$ cat config.mk
export PLATFORM = asap7
export DESIGN_NAME = fetch_unit
export DESIGN_NICKNAME = d
export VERILOG_FILES = /design/src/rtl/fetch_unit.sv
export SDC_FILE = /design/constraint.sdc
export NUM_CORES = 1
export LEC_CHECK = 0
export ABC_CLOCK_PERIOD_IN_PS = 185
export BUFFER_PORTS_ARGS = -buffer_cell BUFx4_ASAP7_75t_R
export CORE_UTILIZATION = 47
export CORNER = BC
export DETAILED_ROUTE_END_ITERATION = 10
export PLACE_DENSITY = 0.78
export RECOVER_POWER = 25
export SLEW_MARGIN = 15
export SYNTH_ARGS = -nofsm -noshare
export SYNTH_HDL_FRONTEND = slang
export SYNTH_SLANG_ARGS = --single-unit
$ cat constraint.sdc
# times in ps, capacitances in fF
create_clock -name clk -period 185 [get_ports clk]
set_clock_uncertainty 15 [all_clocks]
set_input_delay 9.25 -clock clk [delete_from_list [all_inputs] [get_ports clk]]
set_output_delay 9.25 -clock clk [all_outputs]
set_load 2 [all_outputs]
$ cat src/rtl/fetch_unit.sv
// Program counter and fetch stage in front of the instruction ROM; hands words to decode via valid/accept.
// Optional fetch_cnt output (count of accepted instructions) is built when FETCH_CNT_EN is defined.
`timescale 1ns/1ps
module fetch_unit #(
   parameter int DWIDTH   = 16,
   parameter int AWIDTH   = 16,
   parameter int DEPTH    = 32,
   parameter int RESET_PC = 0
) (
   input  logic              clk,
   input  logic              rst,
   input  logic              run,
   output logic [AWIDTH-1:0] rom_addr_o,
   output logic              rom_ready_o,
   input  logic [DWIDTH-1:0] rom_dout,
   input  logic              rom_valid,
   output logic [DWIDTH-1:0] instr,
   output logic [AWIDTH-1:0] instr_pc,
   output logic              instr_valid,
   input  logic              instr_accept,
   input  logic              branch_taken,
   input  logic [AWIDTH-1:0] branch_target,
   output logic              addr_err
`ifdef FETCH_CNT_EN
   ,
   output logic [15:0]       fetch_cnt
`endif
);

   typedef enum logic [1:0] {IDLE, FETCH, HOLD} state_t;

   localparam logic [AWIDTH-1:0] LAST_PC  = AWIDTH'(DEPTH - 1);
   localparam logic [AWIDTH-1:0] START_PC = AWIDTH'(RESET_PC);
   localparam logic [AWIDTH:0]   DEPTH_X  = (AWIDTH + 1)'(DEPTH);

   state_t            state_reg, state_next;
   logic [AWIDTH-1:0] pc_reg, pc_next;
   logic [DWIDTH-1:0] instr_reg, instr_next;
   logic [AWIDTH-1:0] instr_pc_reg, instr_pc_next;
   logic              instr_valid_reg, instr_valid_next;
   logic              addr_err_reg, addr_err_next;

   logic [AWIDTH-1:0] pc_inc;
   logic              branch_oob;
   logic [AWIDTH-1:0] branch_pc;

   // Out-of-range targets are compared one bit wider so DEPTH == 2**AWIDTH still works.
   assign pc_inc     = (pc_reg == LAST_PC) ? '0 : pc_reg + 1'b1;
   assign branch_oob = ({1'b0, branch_target} >= DEPTH_X);
   assign branch_pc  = branch_oob ? '0 : branch_target;

   always_comb begin
      state_next       = state_reg;
      pc_next          = pc_reg;
      instr_next       = instr_reg;
      instr_pc_next    = instr_pc_reg;
      instr_valid_next = instr_valid_reg;
      addr_err_next    = addr_err_reg;

      if (branch_taken) begin
         pc_next = branch_pc;
         if (branch_oob) begin
            addr_err_next = 1'b1;
         end
      end

      case (state_reg)
         IDLE: begin
            if (run) begin
               state_next = FETCH;
            end
         end
         FETCH: begin
            if (!branch_taken && rom_valid) begin
               instr_next       = rom_dout;
               instr_pc_next    = pc_reg;
               pc_next          = pc_inc;
               instr_valid_next = 1'b1;
               state_next       = HOLD;
            end
         end
         HOLD: begin
            // A redirect discards the held word even if decode accepts it this cycle.
            if (branch_taken || instr_accept) begin
               instr_valid_next = 1'b0;
               state_next       = run ? FETCH : IDLE;
            end
         end
         default: begin
            state_next = IDLE;
         end
      endcase
   end

   always_ff @(posedge clk) begin
      if (!rst) begin
         state_reg       <= IDLE;
         pc_reg          <= START_PC;
         instr_reg       <= '0;
         instr_pc_reg    <= '0;
         instr_valid_reg <= 1'b0;
         addr_err_reg    <= 1'b0;
      end else begin
         state_reg       <= state_next;
         pc_reg          <= pc_next;
         instr_reg       <= instr_next;
         instr_pc_reg    <= instr_pc_next;
         instr_valid_reg <= instr_valid_next;
         addr_err_reg    <= addr_err_next;
      end
   end

`ifdef FETCH_CNT_EN
   logic [15:0] fetch_cnt_reg;
   logic        accept_evt;

   assign accept_evt = (state_reg == HOLD) && instr_accept && !branch_taken;

   always_ff @(posedge clk) begin
      if (!rst) begin
         fetch_cnt_reg <= '0;
      end else if (accept_evt && (fetch_cnt_reg != 16'hFFFF)) begin
         fetch_cnt_reg <= fetch_cnt_reg + 16'd1;
      end
   end

   assign fetch_cnt = fetch_cnt_reg;
`endif

   assign rom_addr_o  = pc_reg;
   assign rom_ready_o = (state_reg == FETCH);
   assign instr       = instr_reg;
   assign instr_pc    = instr_pc_reg;
   assign instr_valid = instr_valid_reg;
   assign addr_err    = addr_err_reg;

endmodule

$ cat asap7_excerpts/config.mk
# Some lines of asap7/config.mk
# The design's config.mk overrides what is set with ?=.
export DONT_USE_CELLS          = *x1p*_ASAP7* *xp*_ASAP7*
export DONT_USE_CELLS          += SDF* ICG*
export IO_PLACER_H             ?= M4
export IO_PLACER_V             ?= M5
export MIN_ROUTING_LAYER       ?= M2
export MIN_CLK_ROUTING_LAYER   ?= M4
export MAX_ROUTING_LAYER       ?= M7
$ cat asap7_excerpts/tech.lef
# Some lines of asap7/lef/asap7_tech_1x_201209.lef
LAYER M2
  TYPE ROUTING ;
  DIRECTION HORIZONTAL ;
  WIDTH 0.018 ;
  PITCH 0.045 0.036 ;
END M2
LAYER M3
  TYPE ROUTING ;
  DIRECTION VERTICAL ;
  PITCH 0.036 ;
  WIDTH 0.018 ;
END M3
LAYER M4
  TYPE ROUTING ;
  DIRECTION HORIZONTAL ;
  PITCH 0.048 ;
  WIDTH 0.024 ;
END M4
LAYER M5
  TYPE ROUTING ;
  DIRECTION VERTICAL ;
  PITCH 0.048 ;
  WIDTH 0.024 ;
END M5
LAYER M6
  TYPE ROUTING ;
  DIRECTION HORIZONTAL ;
  PITCH 0.064 ;
  WIDTH 0.032 ;
END M6
LAYER M7
  TYPE ROUTING ;
  DIRECTION VERTICAL ;
  PITCH 0.064 ;
  WIDTH 0.032 ;
  TYPE ROUTING ;
  DIRECTION VERTICAL ;
END M7
# Some lines of asap7/lef/asap7sc7p5t_28_R_1x_220121a.lef
SITE asap7sc7p5t
  CLASS CORE ;
  SIZE 0.054 BY 0.270 ;
END asap7sc7p5t
$ cat asap7_excerpts/setRC.tcl
# Some lines of asap7/setRC.tcl
# kohm/um and fF/um, for estimates until the routed wires are extracted.
set_layer_rc -layer M2 -resistance 4.62311E-02 -capacitance 1.84542E-01
set_layer_rc -layer M3 -resistance 3.63251E-02 -capacitance 1.53955E-01
set_layer_rc -layer M4 -resistance 2.03083E-02 -capacitance 1.89434E-01
set_layer_rc -layer M5 -resistance 1.93005E-02 -capacitance 1.71593E-01
set_layer_rc -layer M6 -resistance 1.18619E-02 -capacitance 1.76146E-01
set_layer_rc -layer M7 -resistance 1.25311E-02 -capacitance 1.47030E-01
set_wire_rc -signal -resistance 3.23151E-02 -capacitance 1.73323E-01
set_wire_rc -clock -resistance 5.13971E-02 -capacitance 1.44549E-01
$ cat asap7_excerpts/cells.lib
/* Excerpt of the cell library that the flow read, with its values unchanged. Cells: for some kinds
   of gate, the type with the most instances after synthesis (run 1). Some cells of the worst setup
   path after layout (run 1) are included. Delay tables are given for some arcs of that path, cut to
   the rows and columns near its slews and loads. Of an arc's conditions, only those that set its
   delay on the path are kept. Further tables are examples, with their first few index points only.
   All files have the units and conditions of the first. Everything else is left out. */
/* asap7/lib/NLDM/asap7sc7p5t_INVBUF_RVT_FF_nldm_220122.lib.gz */
library (asap7sc7p5t_INVBUF_RVT_FF_nldm_211120) {
  delay_model : table_lookup;
  capacitive_load_unit (1,ff);
  leakage_power_unit : "1pW";
  time_unit : "1ps";
  voltage_unit : "1V";
  input_threshold_pct_fall : 50;
  input_threshold_pct_rise : 50;
  nom_temperature : 0;
  nom_voltage : 0.77;
  output_threshold_pct_fall : 50;
  output_threshold_pct_rise : 50;
  slew_lower_threshold_pct_fall : 10;
  slew_lower_threshold_pct_rise : 10;
  slew_upper_threshold_pct_fall : 90;
  slew_upper_threshold_pct_rise : 90;
  operating_conditions (PVT_0P77V_0C) {
    process : 1;
    temperature : 0;
    voltage : 0.77;
  }
  lu_table_template (delay_template_7x7_x1) {
    variable_1 : input_net_transition;
    variable_2 : total_output_net_capacitance;
  }
  cell (BUFx3_ASAP7_75t_R) {
    area : 0.08748;
    pin (Y) {
      direction : output;
      function : "A";
      timing () {
        related_pin : "A";
        timing_sense : positive_unate;
        timing_type : combinational;
        cell_fall (delay_template_7x7_x1) {
          index_1 ("10, 20, 40");
          index_2 ("1.44, 2.88, 5.76, 11.52");
          values ( \
            "13.7892, 15.4008, 18.1104, 22.91", \
            "16.8735, 18.4813, 21.196, 26.0084", \
            "21.4569, 23.1935, 26.0286, 30.9357" \
          );
        }
      }
    }
    pin (A) {
      direction : input;
      capacitance : 0.693513;
    }
  }
  cell (INVx1_ASAP7_75t_R) {
    area : 0.04374;
    leakage_power () {
      value : 32.6162;
    }
    pin (Y) {
      direction : output;
      function : "!A";
    }
    pin (A) {
      direction : input;
      capacitance : 0.683716;
    }
  }
}
/* asap7/lib/NLDM/asap7sc7p5t_OA_RVT_FF_nldm_211120.lib.gz */
library (asap7sc7p5t_OA_RVT_FF_nldm_211120) {
  lu_table_template (delay_template_7x7_x1) {
    variable_1 : input_net_transition;
    variable_2 : total_output_net_capacitance;
  }
  cell (OA211x2_ASAP7_75t_R) {
    area : 0.11664;
    leakage_power () {
      value : 109.87;
    }
    pin (Y) {
      direction : output;
      function : "(A1 * B * C) + (A2 * B * C)";
    }
    pin (A1) {
      direction : input;
      capacitance : 0.541166;
    }
    pin (A2) {
      direction : input;
      capacitance : 0.570419;
    }
    pin (B) {
      direction : input;
      capacitance : 0.437017;
    }
    pin (C) {
      direction : input;
      capacitance : 0.447261;
    }
  }
  cell (OAI21x1_ASAP7_75t_R) {
    area : 0.11664;
    pin (Y) {
      direction : output;
      function : "(!A1 * !A2) + (!B)";
      timing () {
        related_pin : "B";
        timing_sense : negative_unate;
        timing_type : combinational;
        when : "(!A1 * A2)";
        cell_rise (delay_template_7x7_x1) {
          index_1 ("5, 10, 20, 40");
          index_2 ("0.72, 1.44");
          values ( \
            "4.5153, 5.54415", \
            "5.77036, 7.0775", \
            "7.50921, 9.28714", \
            "9.86958, 12.2873" \
          );
        }
      }
    }
    pin (A1) {
      direction : input;
      capacitance : 1.23921;
    }
    pin (A2) {
      direction : input;
      capacitance : 1.07892;
    }
    pin (B) {
      direction : input;
      capacitance : 1.37889;
    }
  }
}
/* asap7/lib/NLDM/asap7sc7p5t_SIMPLE_RVT_FF_nldm_211120.lib.gz */
library (asap7sc7p5t_SIMPLE_RVT_FF_nldm_250407) {
  lu_table_template (delay_template_7x7) {
    variable_1 : input_net_transition;
    variable_2 : total_output_net_capacitance;
  }
  cell (NAND2x1_ASAP7_75t_R) {
    area : 0.08748;
    cell_leakage_power : 73.0228;
    leakage_power () {
      value : 73.0228;
    }
    pin (Y) {
      direction : output;
      function : "(!A) + (!B)";
    }
    pin (A) {
      direction : input;
      capacitance : 1.07898;
    }
    pin (B) {
      direction : input;
      capacitance : 1.08055;
    }
  }
  cell (OR4x2_ASAP7_75t_R) {
    area : 0.11664;
    pin (Y) {
      direction : output;
      function : "(A) + (B) + (C) + (D)";
      timing () {
        related_pin : "C";
        timing_sense : positive_unate;
        timing_type : combinational;
        cell_fall (delay_template_7x7) {
          index_1 ("5, 10");
          index_2 ("1.44, 2.88, 5.76");
          values ( \
            "31.1404, 34.4198, 39.6615", \
            "32.0426, 35.3186, 40.5636" \
          );
        }
      }
    }
    pin (A) {
      direction : input;
      capacitance : 0.656953;
    }
    pin (B) {
      direction : input;
      capacitance : 0.61397;
    }
    pin (C) {
      direction : input;
      capacitance : 0.611683;
    }
    pin (D) {
      direction : input;
      capacitance : 0.629715;
    }
  }
}
/* asap7/lib/NLDM/asap7sc7p5t_SEQ_RVT_FF_nldm_220123.lib */
library (asap7sc7p5t_SEQ_RVT_FF_nldm_220123) {
  lu_table_template (delay_template_7x7) {
    variable_1 : input_net_transition;
    variable_2 : total_output_net_capacitance;
  }
  power_lut_template (passive_power_template_7x1) {
    variable_1 : input_transition_time;
  }
  cell (DFFHQNx1_ASAP7_75t_R) {
    area : 0.2916;
    leakage_power () {
      value : 150.698;
    }
    pin (QN) {
      direction : output;
      function : "IQN";
      timing () {
        related_pin : "CLK";
        timing_sense : non_unate;
        timing_type : rising_edge;
        cell_fall (delay_template_7x7) {
          index_1 ("20, 40");
          index_2 ("0.72, 1.44, 2.88");
          values ( \
            "36.461, 40.0331, 45.8049", \
            "40.3932, 43.9543, 49.7248" \
          );
        }
      }
    }
    pin (CLK) {
      direction : input;
      capacitance : 0.52201;
      internal_power () {
        when : "(!D * !QN)";
        fall_power (passive_power_template_7x1) {
          index_1 ("5, 10");
          values ( \
            "0.729938, 0.724046" \
          );
        }
      }
    }
    pin (D) {
      direction : input;
      capacitance : 0.62135;
    }
    ff (IQN,IQNN) {
      clocked_on : "CLK";
      next_state : "!D";
    }
  }
}
---- After elaboration in Yosys (flattened, before gate mapping) ----
Cells that the tools add are included.
operators by class
  bitwise logic cells ..................... 0
  equality and inequality tests ........... 6
  add/sub/neg operators ................... 1
  divide/modulo/power cells ............... 0
  $mul .................................... 0
  $lt $le $gt $ge ......................... 1
  shifts and indexed selects .............. 0
  reductions and logical operators ........ 9
  mux-type cells .......................... 13
operators by type and width
  operator                                                             number
  two-way mux 16 bit                                                   5
  adder 16 x 1 -> 16 bit (second input constant)                       1
  equality test 16 x 5 -> 1 bit (second input constant)                1
  greater-or-equal comparator 16 x 6 -> 1 bit (second input constant)  1
  two-way mux 2 bit                                                    3
  case mux 2 bit (3 select lines)                                      1
  AND reduction 3 bit                                                  2
  != test 2 bit (second input constant)                                2
  AND reduction 2 bit                                                  2
  two-way mux 1 bit                                                    3
  equality test 2 x 1 -> 1 bit (second input constant)                 1
  equality test 2 bit (second input constant)                          1
  logical NOT 2 bit                                                    1
  != test 2 x 1 -> 1 bit (second input constant)                       1
  case mux 1 bit (2 select lines)                                      1
  nonzero test 2 bit                                                   1
  logical AND 1 bit                                                    1
  logical NOT 1 bit                                                    1
  logical OR 1 bit                                                     1
storage, ports and cells
  memories kept ........................... 0
  output and inout bits ................... 51
  register bits after elaboration ......... 52
  bits in read-only memories .............. 0
  RAM bits ................................ 0
  bits in latches ......................... 0

---- Logic depth before layout (Yosys ltp) ----
Gate-level depths: netlist (run 1).
  depth after elaboration ................. 5
  gate-level depth with buffers ........... 6

---- Least setup slack after synthesis (run 1) ----
OpenSTA, ideal clock, no wires.
  path type ............................... flip-flop to flip-flop
  start ................................... reg state_reg[1]
  end ..................................... reg instr_pc_reg[12], in the netlist instr_pc[12]
  stages on the path, launching flop included .. 7
  setup time .............................. 15.2 ps
  clock period less this slack ............ 193.9 ps
  setup slack ............................. -8.9 ps
  arrival ................................. 163.7 ps
  cell sequence ........................... DFFHQNx1 INVx1 OR4x1 BUFx3 BUFx4f NAND2x1 OA211x2
on the way
  cells in the longest elaborated chain, start to end .. 2
ends and longest elaborated chain
  item                                  line  source
  start, declared                       36    state_t state_reg, state_next;
  start signal, assigned                104   state_reg <= state_next;
  equality test 2 x 1 -> 1 bit          67    case (state_reg)
  AND reduction 2 bit (no source line)  --
  end signal, assigned                  107   instr_pc_reg <= instr_pc_next;
  end, declared                         39    logic [AWIDTH-1:0] instr_pc_reg, instr_pc_next;
No other way between the ends.
A chain may end at the register's enable or synchronous reset.

---- Worst setup path after layout (run 1) ----
  start ................................... reg pc_reg[1], in the netlist rom_addr_o[1]
  end ..................................... reg pc_reg[15], in the netlist rom_addr_o[15]
on the way
  cells in the longest elaborated chain, start to end .. 4
  elaborated cells between the ends (all ways) .. 5
  those cells by class .................... 1 x add/sub; 1 x eq/ne; 3 x mux
ends and longest elaborated chain
  item                                                                            line  source
  start, declared                                                                 37    logic [AWIDTH-1:0] pc_reg, pc_next;
  start signal, assigned                                                          105   pc_reg <= pc_next;
  adder 16 x 1 -> 16 bit / equality test 16 x 5 -> 1 bit (equally long branches)  48    assign pc_inc = (pc_reg == LAST_PC) ? '0 : pc_reg + 1'b1;
  two-way mux 16 bit *                                                            48
  two-way mux 16 bit *                                                            74    if (!branch_taken && rom_valid) begin
  two-way mux 16 bit *                                                            67
Every way passes the cells marked *; elsewhere a longest branch is shown, timed or not.

---- Use of the excerpt's cells after synthesis (run 1) ----
instances and area
  cell type         number  area (µm²)
  INVx1             56      2.449
  DFFHQNx1          52      15.163
  NAND2x1           36      3.149
  OA211x2           35      4.082
  BUFx3             2       0.175
  OAI21x1           1       0.117
  OR4x2             1       0.117
  other types (26)  102     10.906
  total             285     36.158

---- Slew, load and delay along the final worst setup path (run 1) ----
Loads are pin plus wire capacitance. Wire resistance can move a delay away from a plain table lookup.
launch
  path type ............................... flip-flop to flip-flop
  launch clock arrival .................... 42.0 ps
arc by arc
  cell type  timing arc  edge in and out  wire delay to the input (ps)  input slew (ps)  fanout  load (fF)  arc delay (ps)
  DFFHQNx1   CLK to QN   rise to fall     0.0                           34.4             2       1.46       42.9
  BUFx3      A to Y      fall to fall     0.1                           17.5             4       3.11       17.9
  OR4x2      C to Y      fall to fall     0.2                           8.9              3       2.26       33.6
  OR2x2      B to Y      fall to fall     0.2                           14.4             3       2.27       20.4
  OR5x1      D to Y      fall to fall     0.2                           10.3             1       1.41       35.0
  OAI21x1    B to Y      fall to rise     0.1                           15.1             1       0.68       6.6
end of the path
  arrival ................................. 199.1 ps
  required time ........................... 202.5 ps
  setup slack ............................. 3.4 ps

==> run_results.csv, run 1 <==
group,metric,value,unit
outcome,status,"finished clean",
final_layout,fill_cells,367,
floorplanning,dieArea,116.0,um2
final_layout,fin_area,53.81,um2
logic_synthesis,netlist_instances,285,
global_route,grt_pass1_wl,1410,um
placement,place_ws,2.369,ps
logic_synthesis,ys_types,33,
power,pwr_density_cell,15570,nW/um2
sta,drv_slew,0,
critical_path,cp-start-kind,"flop",
sta,tightest_slew,58.67,ps
logic_synthesis,synth_nets,323,
final_layout,final_cell_mix,"BUFx4 (88), BUFx2 (78), INVx1 (54), DFFHQNx1 (51), NAND2x1 (36)",
route,firstDrtPassIters,3,
clock_tree,tritoncts,"built",
logic_synthesis,yosysWarnings,1,
route,vias_per_cell,6.091,
critical_path,cpLargestDelayFamily,"simple AND/OR/NAND/NOR gates",
global_route,gr-usage-m4,2.905,%
sta,period_share,98.17,%
floorplanning,rows,32,
placement,place_area,47.34,um2
route,drt_first_iter_violations,72,
logic_synthesis,synth_top_cell_area_share,41.94,%
global_route,track_usage,9.452,%
logic_synthesis,ys_ff_latch,52,
route,wl_per_cell,1.631,um
route,wl_m3,421,um
logic_synthesis,synthTopCellsByArea,"DFFHQNx1 (42%), OA211x2 (11%), NAND2x1 (8.7%)",
sta,period_needed,181.6,ps
sta,max_freq,5.506,GHz
global_route,grt_pass1_vias,3221,
power,vdd_drop_max,5.982,mV
clock_tree,path_clk_slew,34,ps
critical_path,cp_data_arrival_time,199,ps
final_layout,diodes,0,
critical_path,criticalPathCategory,"flop to flop",
route,ant_nets,0,
critical_path,critPathMaxStageDelay,43,ps
final_layout,synthToLayoutAreaGrowth,48.83,%
logic_synthesis,post-synth-top-area-cell,"DFFHQNx1",
global_route,use_m2,20.01,%
global_route,use_m3,19.81,%
global_route,busiest_layer,"M2",
global_route,grt-ovfl-total,0,
clock_tree,root_buffer,"BUFx2",
logic_synthesis,syn_avg_cell_area,0.1269,um2
sta,slew-limit-headroom,81.66,%
critical_path,crit_path_end_kind,"flop",
clock_tree,cts_buffers,5,
critical_path,slowest_stage,"DFFHQNx1",
floorplanning,pin_count,89,
final_layout,mostFrequentLayoutCell,"BUFx4",
global_route,grt_max_degree,42,
critical_path,cp_cell_sequence,"BUFx3, OR4x2, OR2x2, OR5x1, OAI21x1",
clock_tree,htree_levels,2,
route,wl,858,um
route,drc,0,
clock_tree,cts.sinks,52,
sta,rsz0062_at_grt,"yes",
clock_tree,clock_path_buffers,2,
clock_tree,clkLatencyLatePin,43,ps
logic_synthesis,synthArstFlopShare,0,%
route,vias,3204,
sta,worst_slack,3.387,ps
power,leakagePower,36.58,nW
floorplanning,start_util,48.14,%
final_layout,drive_gt1_share,55.41,%
sta,finalHoldViolCount,0,
placement,dp_hpwl,591.9,um
placement,place_congestion,0.5261,
critical_path,reg2reg_slack,3,ps
flow_run,drv_cap,0,
critical_path,path_buf_inv,1,
route,wl_m2,304,um
final_layout,layout.nets,499,
floorplanning,die_w,10.77,um
sta,fin_tns_setup,0,ps
worst_hold_path,hold_class,"input port to flop",
sta,setup_viol,0,
route,wl_m4,91,um
logic_synthesis,synth-main-ff-cell,"DFFHQNx1",
critical_path,required,202,ps
placement,portBuffers,88,
floorplanning,die_y,10.77,um
logic_synthesis,seq_area_frac_synth,41.94,%
critical_path,cp_max_fo,4,
floorplanning,core_area,75.12,um2
logic_synthesis,synth_area,36.16,um2
final timing paths:
check	start	endpoint	depth (start not counted)
setup reg to reg	rom_addr_o[1]	rom_addr_o[15]	5
hold reg to reg	instr_valid	instr_valid	1
hold / removal	instr_accept	instr_valid	5
setup / recovery	rom_addr_o[1]	rom_addr_o[15]	5
cell families (layout without fill, tap and decap cells):
| logic type | after synthesis | after routing | synth area share (%) |
|---|---|---|---|
| AND/OR/NAND/NOR | 95 | 95 | 25.52 |
| buffers and inverters | 73 | 250 | 11.29 |
| AO/OA/AOI/OAI | 61 | 61 | 19.40 |
| flip-flops | 52 | 52 | 41.94 |
| XOR/XNOR | 4 | 4 | 1.855 |
power by group:
| group | internal (W) | switching (W) | total (W) |
|---|---|---|---|
| combinational | 0.000112 | 0.0000686 | 0.000180 |
| sequential | 0.000443 | 0.0000109 | 0.000454 |
| clock | 0.0000663 | 0.000138 | 0.000204 |
| total | 0.000621 | 0.000217 | 0.000838 |
synth_stat cells, types with 2 or more instances:
| library cell | n |
|---|---|
| OR3x1 | 10 |
| BUFx3 | 2 |
| BUFx2 | 8 |
| XNOR2x1 | 2 |
| AND2x4 | 2 |
| OA21x2 | 7 |
| INVx1 | 56 |
| AND3x2 | 2 |
| OR2x2 | 3 |
| OR5x1 | 7 |
| OR4x1 | 10 |
| AO21x1 | 11 |
| NAND2x1 | 36 |
| AND3x1 | 8 |
| AND4x1 | 5 |
| AOI21x1 | 3 |
| DFFHQNx1 | 52 |
| NOR3x1 | 3 |
| AOI211x1 | 2 |
| BUFx6f | 2 |
| BUFx4f | 5 |
| NOR2x1 | 4 |
| OA211x2 | 35 |
metrics by stage:
step / hold WS, ps / instances / util, % / total power [W]
floorplan: 2.207 / 285 / - / 0.0005472
global placement: 22.09 / 440 / 63.02 / 0.0006127
detailed placement: 22.18 / 440 / 63.02 / 0.0006142
CTS: 1.046 / 521 / 71.00 / 0.0008347
global route: 2.925 / 526 / 71.64 / 0.0008558
finish: 1.867 / 526 / 71.64 / 0.0008380
what timing repair did:
action,4_1_cts,5_1_grt
hold buffers,73,0
resized for setup,0,3
hold endpoints to repair,26,0
setup buffers,0,5
setup endpoints to repair,0,6
worst reg2reg max path: cells and delay by family, from the launching register on:
family	cells	stage delay, ps
compound gates	1	7
buf+inv	1	18
flops	1	43
simple gates	3	90
layer usage:
layer / share of wire (%) / vias up
M7: 0 / -
M6: 0 / 0
M5: 4.8 / 0
M4: 11 / 49
M3: 49 / 216
M2: 35 / 1627
M1: - / 1312
final cells by class:
type	instances	area, um2	area share (%)
multi-input combinational	160	16.96	31.51
sequential	52	15.18	28.20
clock inverter	1	0.07290	0.1355
inverter	56	2.479	4.606
tap	64	1.866	3.468
timing repair buffer	186	16.66	30.97
clock buffer	7	0.5978	1.111
(Power assumes the default switching activity.)
==> run 2: changes to the inputs <==
Settings changed: SETUP_SLACK_MARGIN set to 15.0.
==> run_results.csv, run 2 (synthesis results as in run 1) <==
group,metric,value,unit
global_route,grt_pass1_vias,3189,
clock_tree,cts_buffers,5,
placement,place_ws,-2.293,ps
global_route,grt_pass1_wl,1390,um
sta,period_needed,181.9,ps
critical_path,cp_max_fo,19,
sta,period_share,98.34,%
final_layout,diodes,0,
clock_tree,htree_levels,2,
sta,setup_viol,0,
sta,worst_slack,3.072,ps
floorplanning,start_util,48.14,%
route,drt_first_iter_violations,94,
critical_path,cp-start-kind,"flop",
final_layout,final_core_util,75.47,%
critical_path,cp-endpoint,"instr[14]",
clock_tree,tritoncts,"built",
global_route,grt-ovfl-total,0,
route,wl_per_cell,1.602,um
route,drc,0,
sta,drv_slew,0,
final_layout,synthToLayoutAreaGrowth,56.78,%
clock_tree,root_buffer,"BUFx2",
clock_tree,clock_path_buffers,2,
floorplanning,pin_count,89,
critical_path,ff2ff_path_depth,5,
power,vdd_drop_max,4.945,mV
sta,max_freq,5.497,GHz
clock_tree,path_clk_slew,35,ps
route,wl,849,um
outcome,status,"finished clean",
floorplanning,rows,32,
sta,slew-limit-headroom,83.81,%
critical_path,cp_cell_sequence,"INVx2, OR4x2, BUFx6f, NAND2x2, OA211x2",
placement,dp_cells,439,
power,pwr_density_cell,15090,nW/um2
global_route,track_usage,9.217,%
placement,portBuffers,88,
power,leakagePower,40.23,nW
critical_path,path_buf_inv,2,
clock_tree,cts.sinks,52,
sta,finalHoldViolCount,0,
sta,tightest_slew,51.81,ps
final_layout,final_cell_mix,"BUFx4 (85), BUFx2 (74), INVx1 (49), DFFHQNx1 (49), OA211x2 (35)",
critical_path,criticalPathCategory,"flop to flop",
flow_run,drv_cap,0,
critical_path,reg2reg_from,"state_reg[1]",
critical_path,critPathMaxStageDelay,48,ps
critical_path,reg2reg_slack,3,ps
global_route,grt_max_degree,41,
floorplanning,die_y,10.77,um
floorplanning,core_area,75.12,um2
route,ant_nets,0,
route,vias,3198,
route,firstDrtPassIters,3,
worst_hold_path,hold-path-cell-count,5,
final_layout,finalNonFillerCells,530,
worst_hold_path,hold_class,"input port to flop",
critical_path,crit_path_end_kind,"flop",
floorplanning,die_w,10.77,um
critical_path,cpLargestDelayFamily,"simple AND/OR/NAND/NOR gates",
critical_path,slowest_stage,"DFFHQNx2",
placement,dp_hpwl,586.8,um
final_layout,mostFrequentLayoutCell,"BUFx4",
critical_path,crit_start,"state_reg[1]",
critical_path,reg2reg_to,"instr[14]",
critical_path,cp_data_arrival_time,202,ps
floorplanning,dieArea,116.0,um2
clock_tree,clkLatencyLatePin,43,ps
critical_path,cp.depth,5,
critical_path,required,205,ps
final_layout,layout.nets,503,
sta,rsz0062_at_grt,"yes",
route,vias_per_cell,6.034,
final_layout,drive_gt1_share,63.95,%
placement,place_congestion,0.5357,
==> run 2: cell types whose count changed in the layout (fill, tap and decap cells not counted), sizes merged <==
cell	previous run	this run
BUF	193	197
==> run 2: metal layers <==
metal	routed length, um	GRT usage, %	vias up
M1	-	-	1321
M2	309	19.31	1642
M3	412	18.87	182
M4	83	3.336	53
M5	44	3.392	0
M6	0	0	0
M7	0	0	-
==> run 2: repair_timing <==
action,CTS,global route
setup buffers,8,7
setup endpoints to repair,45,54
endpoints found under the hold margin,26,0
gates resized for setup,7,20
pin swaps,11,11
hold buffers,68,0
==> run 2: area by class of cell <==
| class | count | area, um2 |
|---|---|---|
| multi-input combinational | 160 | 18.87 |
| fill | 346 | 18.43 |
| timing repair buffer | 190 | 17.50 |
| sequential | 52 | 15.21 |
| inverter | 56 | 2.581 |
| tap | 64 | 1.866 |
| clock buffer | 7 | 0.5978 |
| clock inverter | 1 | 0.07290 |
==> run 2: through the flow <==
stage,setup TNS [ps],cell area (um2),power (W),hold slack (ps)
3_3_place_gp,0,49.02,0.0006250,22.08
2_1_floorplan,-2.704,38.62,0.0005645,2.207
3_5_place_dp,-3.148,49.02,0.0006265,22.26
5_1_grt,0,56.69,0.0008757,0.3040
4_1_cts,0,55.56,0.0008481,0.8101
6_report,0,56.69,0.0008554,1.060
==> run 2: report_power, final <==
| part | internal (W) | total [W] | switching, W |
|---|---|---|---|
| clock | 0.0000662 | 0.000203 | 0.000136 |
| combinational | 0.000121 | 0.000195 | 0.0000738 |
| sequential | 0.000443 | 0.000458 | 0.0000146 |
| total | 0.000631 | 0.000855 | 0.000225 |
==> run 2: worst reg2reg max path: stages, from the launching register on <==
cell and delay (ps):
DFFHQNx2 48, INVx2 7, OR4x2 41, BUFx6f 26, NAND2x2 18, OA211x2 20
==> run 2: worst min-delay path by stage <==
stage / startpoint / end / slack [ps]
3_3_place_gp: rom_dout[2] / instr[2] / 22
5_1_grt: branch_target[1] / rom_addr_o[1] / 0.3
3_5_place_dp: rom_dout[1] / instr[1] / 22
4_1_cts: branch_target[1] / rom_addr_o[1] / 0.8
2_1_floorplan: rst / instr_valid / 2
6_report: branch_target[1] / rom_addr_o[1] / 1
==> run 3: changes to the inputs <==
Settings changed: CTS_BUF_LIST set to BUFx16f_ASAP7_75t_R.
==> run_results.csv, run 3 (synthesis results as in run 1) <==
group,metric,value,unit
outcome,status,"finished with violations",
outcome,violations,"negative hold slack",
critical_path,reg2reg_slack,0.9,ps
floorplanning,dieArea,116.0,um2
sta,holdWs,-0.2934,ps
final_layout,drive_gt1_share,59.45,%
route,ant_nets,0,
route,vias,3093,
sta,max_freq,5.430,GHz
floorplanning,rows,32,
route,wl_per_cell,1.661,um
global_route,grt_max_degree,42,
final_layout,fill_cells,356,
floorplanning,core_area,75.12,um2
route,wl_m4,91,um
sta,finalHoldViolCount,1,
final_layout,layout.nets,471,
floorplanning,pin_count,89,
clock_tree,tritoncts,"built",
placement,place_congestion,0.5357,
sta,rsz0062_at_grt,"yes",
clock_tree,clkLatencyLatePin,33,ps
floorplanning,die_w,10.77,um
worst_hold_path,hold_class,"input port to flop",
route,vias_per_cell,6.211,
final_layout,final_core_util,74.20,%
route,wl,827,um
route,wl_m2,291,um
route,drc,0,
floorplanning,start_util,48.14,%
clock_tree,path_clk_slew,12,ps
power,leakagePower,41.10,nW
sta,tightest_slew,55.73,ps
critical_path,required,193,ps
sta,drv_slew,0,
sta,slew-limit-headroom,82.58,%
final_layout,synthToLayoutAreaGrowth,54.15,%
critical_path,criticalPathCategory,"flop to flop",
clock_tree,clock_path_buffers,2,
route,wl_m3,401,um
critical_path,crit_path_end_kind,"flop",
route,drt_first_iter_violations,87,
final_layout,mostFrequentLayoutCell,"BUFx4",
clock_tree,cts_buffers,5,
clock_tree,htree_levels,2,
global_route,grt_pass1_wl,1304,um
placement,portBuffers,88,
power,vdd_drop_max,6.868,mV
critical_path,cp_data_arrival_time,192,ps
final_layout,final_cell_mix,"BUFx4 (89), INVx1 (55), DFFHQNx1 (50), BUFx2 (39), OA211x2 (35)",
flow_run,drv_cap,0,
sta,period_needed,184.1,ps
power,pwr_density_cell,19030,nW/um2
global_route,grt-ovfl-total,0,
critical_path,cp-start-kind,"flop",
route,firstDrtPassIters,4,
sta,setup_viol,0,
floorplanning,die_y,10.77,um
critical_path,cp_max_fo,17,
sta,period_share,99.54,%
clock_tree,cts.sinks,52,
placement,dp_hpwl,586.8,um
global_route,track_usage,8.649,%
global_route,grt_pass1_vias,2981,
final_layout,diodes,0,
sta,fin_tns_setup,0,ps
clock_tree,root_buffer,"BUFx16f",
## run 3: cell types whose count changed in the layout (fill, tap and decap cells not counted), sizes merged
cell  before  now
BUF      197  163
INV       57   59
## run 3: final cells by class
cell class / count / area (um2) / area share [%]
inverter: 56 / 2.464 / 4.421
timing repair buffer: 158 / 15.72 / 28.20
clock buffer: 5 / 1.604 / 2.877
multi-input combinational: 160 / 18.71 / 33.56
tap: 64 / 1.866 / 3.348
sequential: 52 / 15.19 / 27.26
clock inverter: 3 / 0.1895 / 0.3400
## run 3: critical path: stages (launching register included)
cell      delay (ps)
DFFHQNx2          43
INVx2              7
OR4x2             36
BUFx3             18
BUFx12f           15
NAND2x1           11
OA211x2           20
## run 3: power breakdown
group	total (W)	internal (W)	switching [W]
Combinational	0.000182	0.000113	0.0000693
Sequential	0.000462	0.000448	0.0000143
Clock	0.000417	0.000253	0.000164
Total	0.00106	0.000813	0.000248
## run 3: timing repair
action | in CTS | in global routing
cloned | 0 | 3
pin swaps | 8 | 16
endpoints found under the hold margin | 24 | 9
setup endpoints to repair | 33 | 47
resized for setup | 9 | 10
hold buffers | 29 | 9
setup buffers | 6 | 4
## run 3: final timing paths
check / cells after the start / end / start
hold reg to reg: 1 / instr_valid / instr_valid
hold / removal: 4 / state_reg[1] / instr_accept
setup reg to reg: 6 / instr_pc[12] / state_reg[1]
setup / recovery: 6 / instr_pc[12] / state_reg[1]
## run 3: layer usage
layer	part of all wire (%)	vias to the layer above	global-route usage, %
M1	-	1257	-
M2	35	1584	18.42
M3	48	197	17.06
M4	11	55	3.766
M5	5.1	0	3.056
M6	0	0	0
M7	0	-	0
## run 3: per-stage QoR
step | instances | setup slack, ps | area (um2) | hold slack, ps | total power, W
after floorplan | 285 | -2.704 | 38.62 | 2.207 | 0.0005645
after global placement | 439 | 1.100 | 49.02 | 22.08 | 0.0006250
after detailed placement | 439 | -2.293 | 49.02 | 22.26 | 0.0006265
after CTS | 482 | 5.954 | 53.96 | 0.03205 | 0.001054
after global routing | 498 | 2.921 | 55.74 | 0.004607 | 0.001083
final | 498 | 0.8531 | 55.74 | -0.2934 | 0.001061
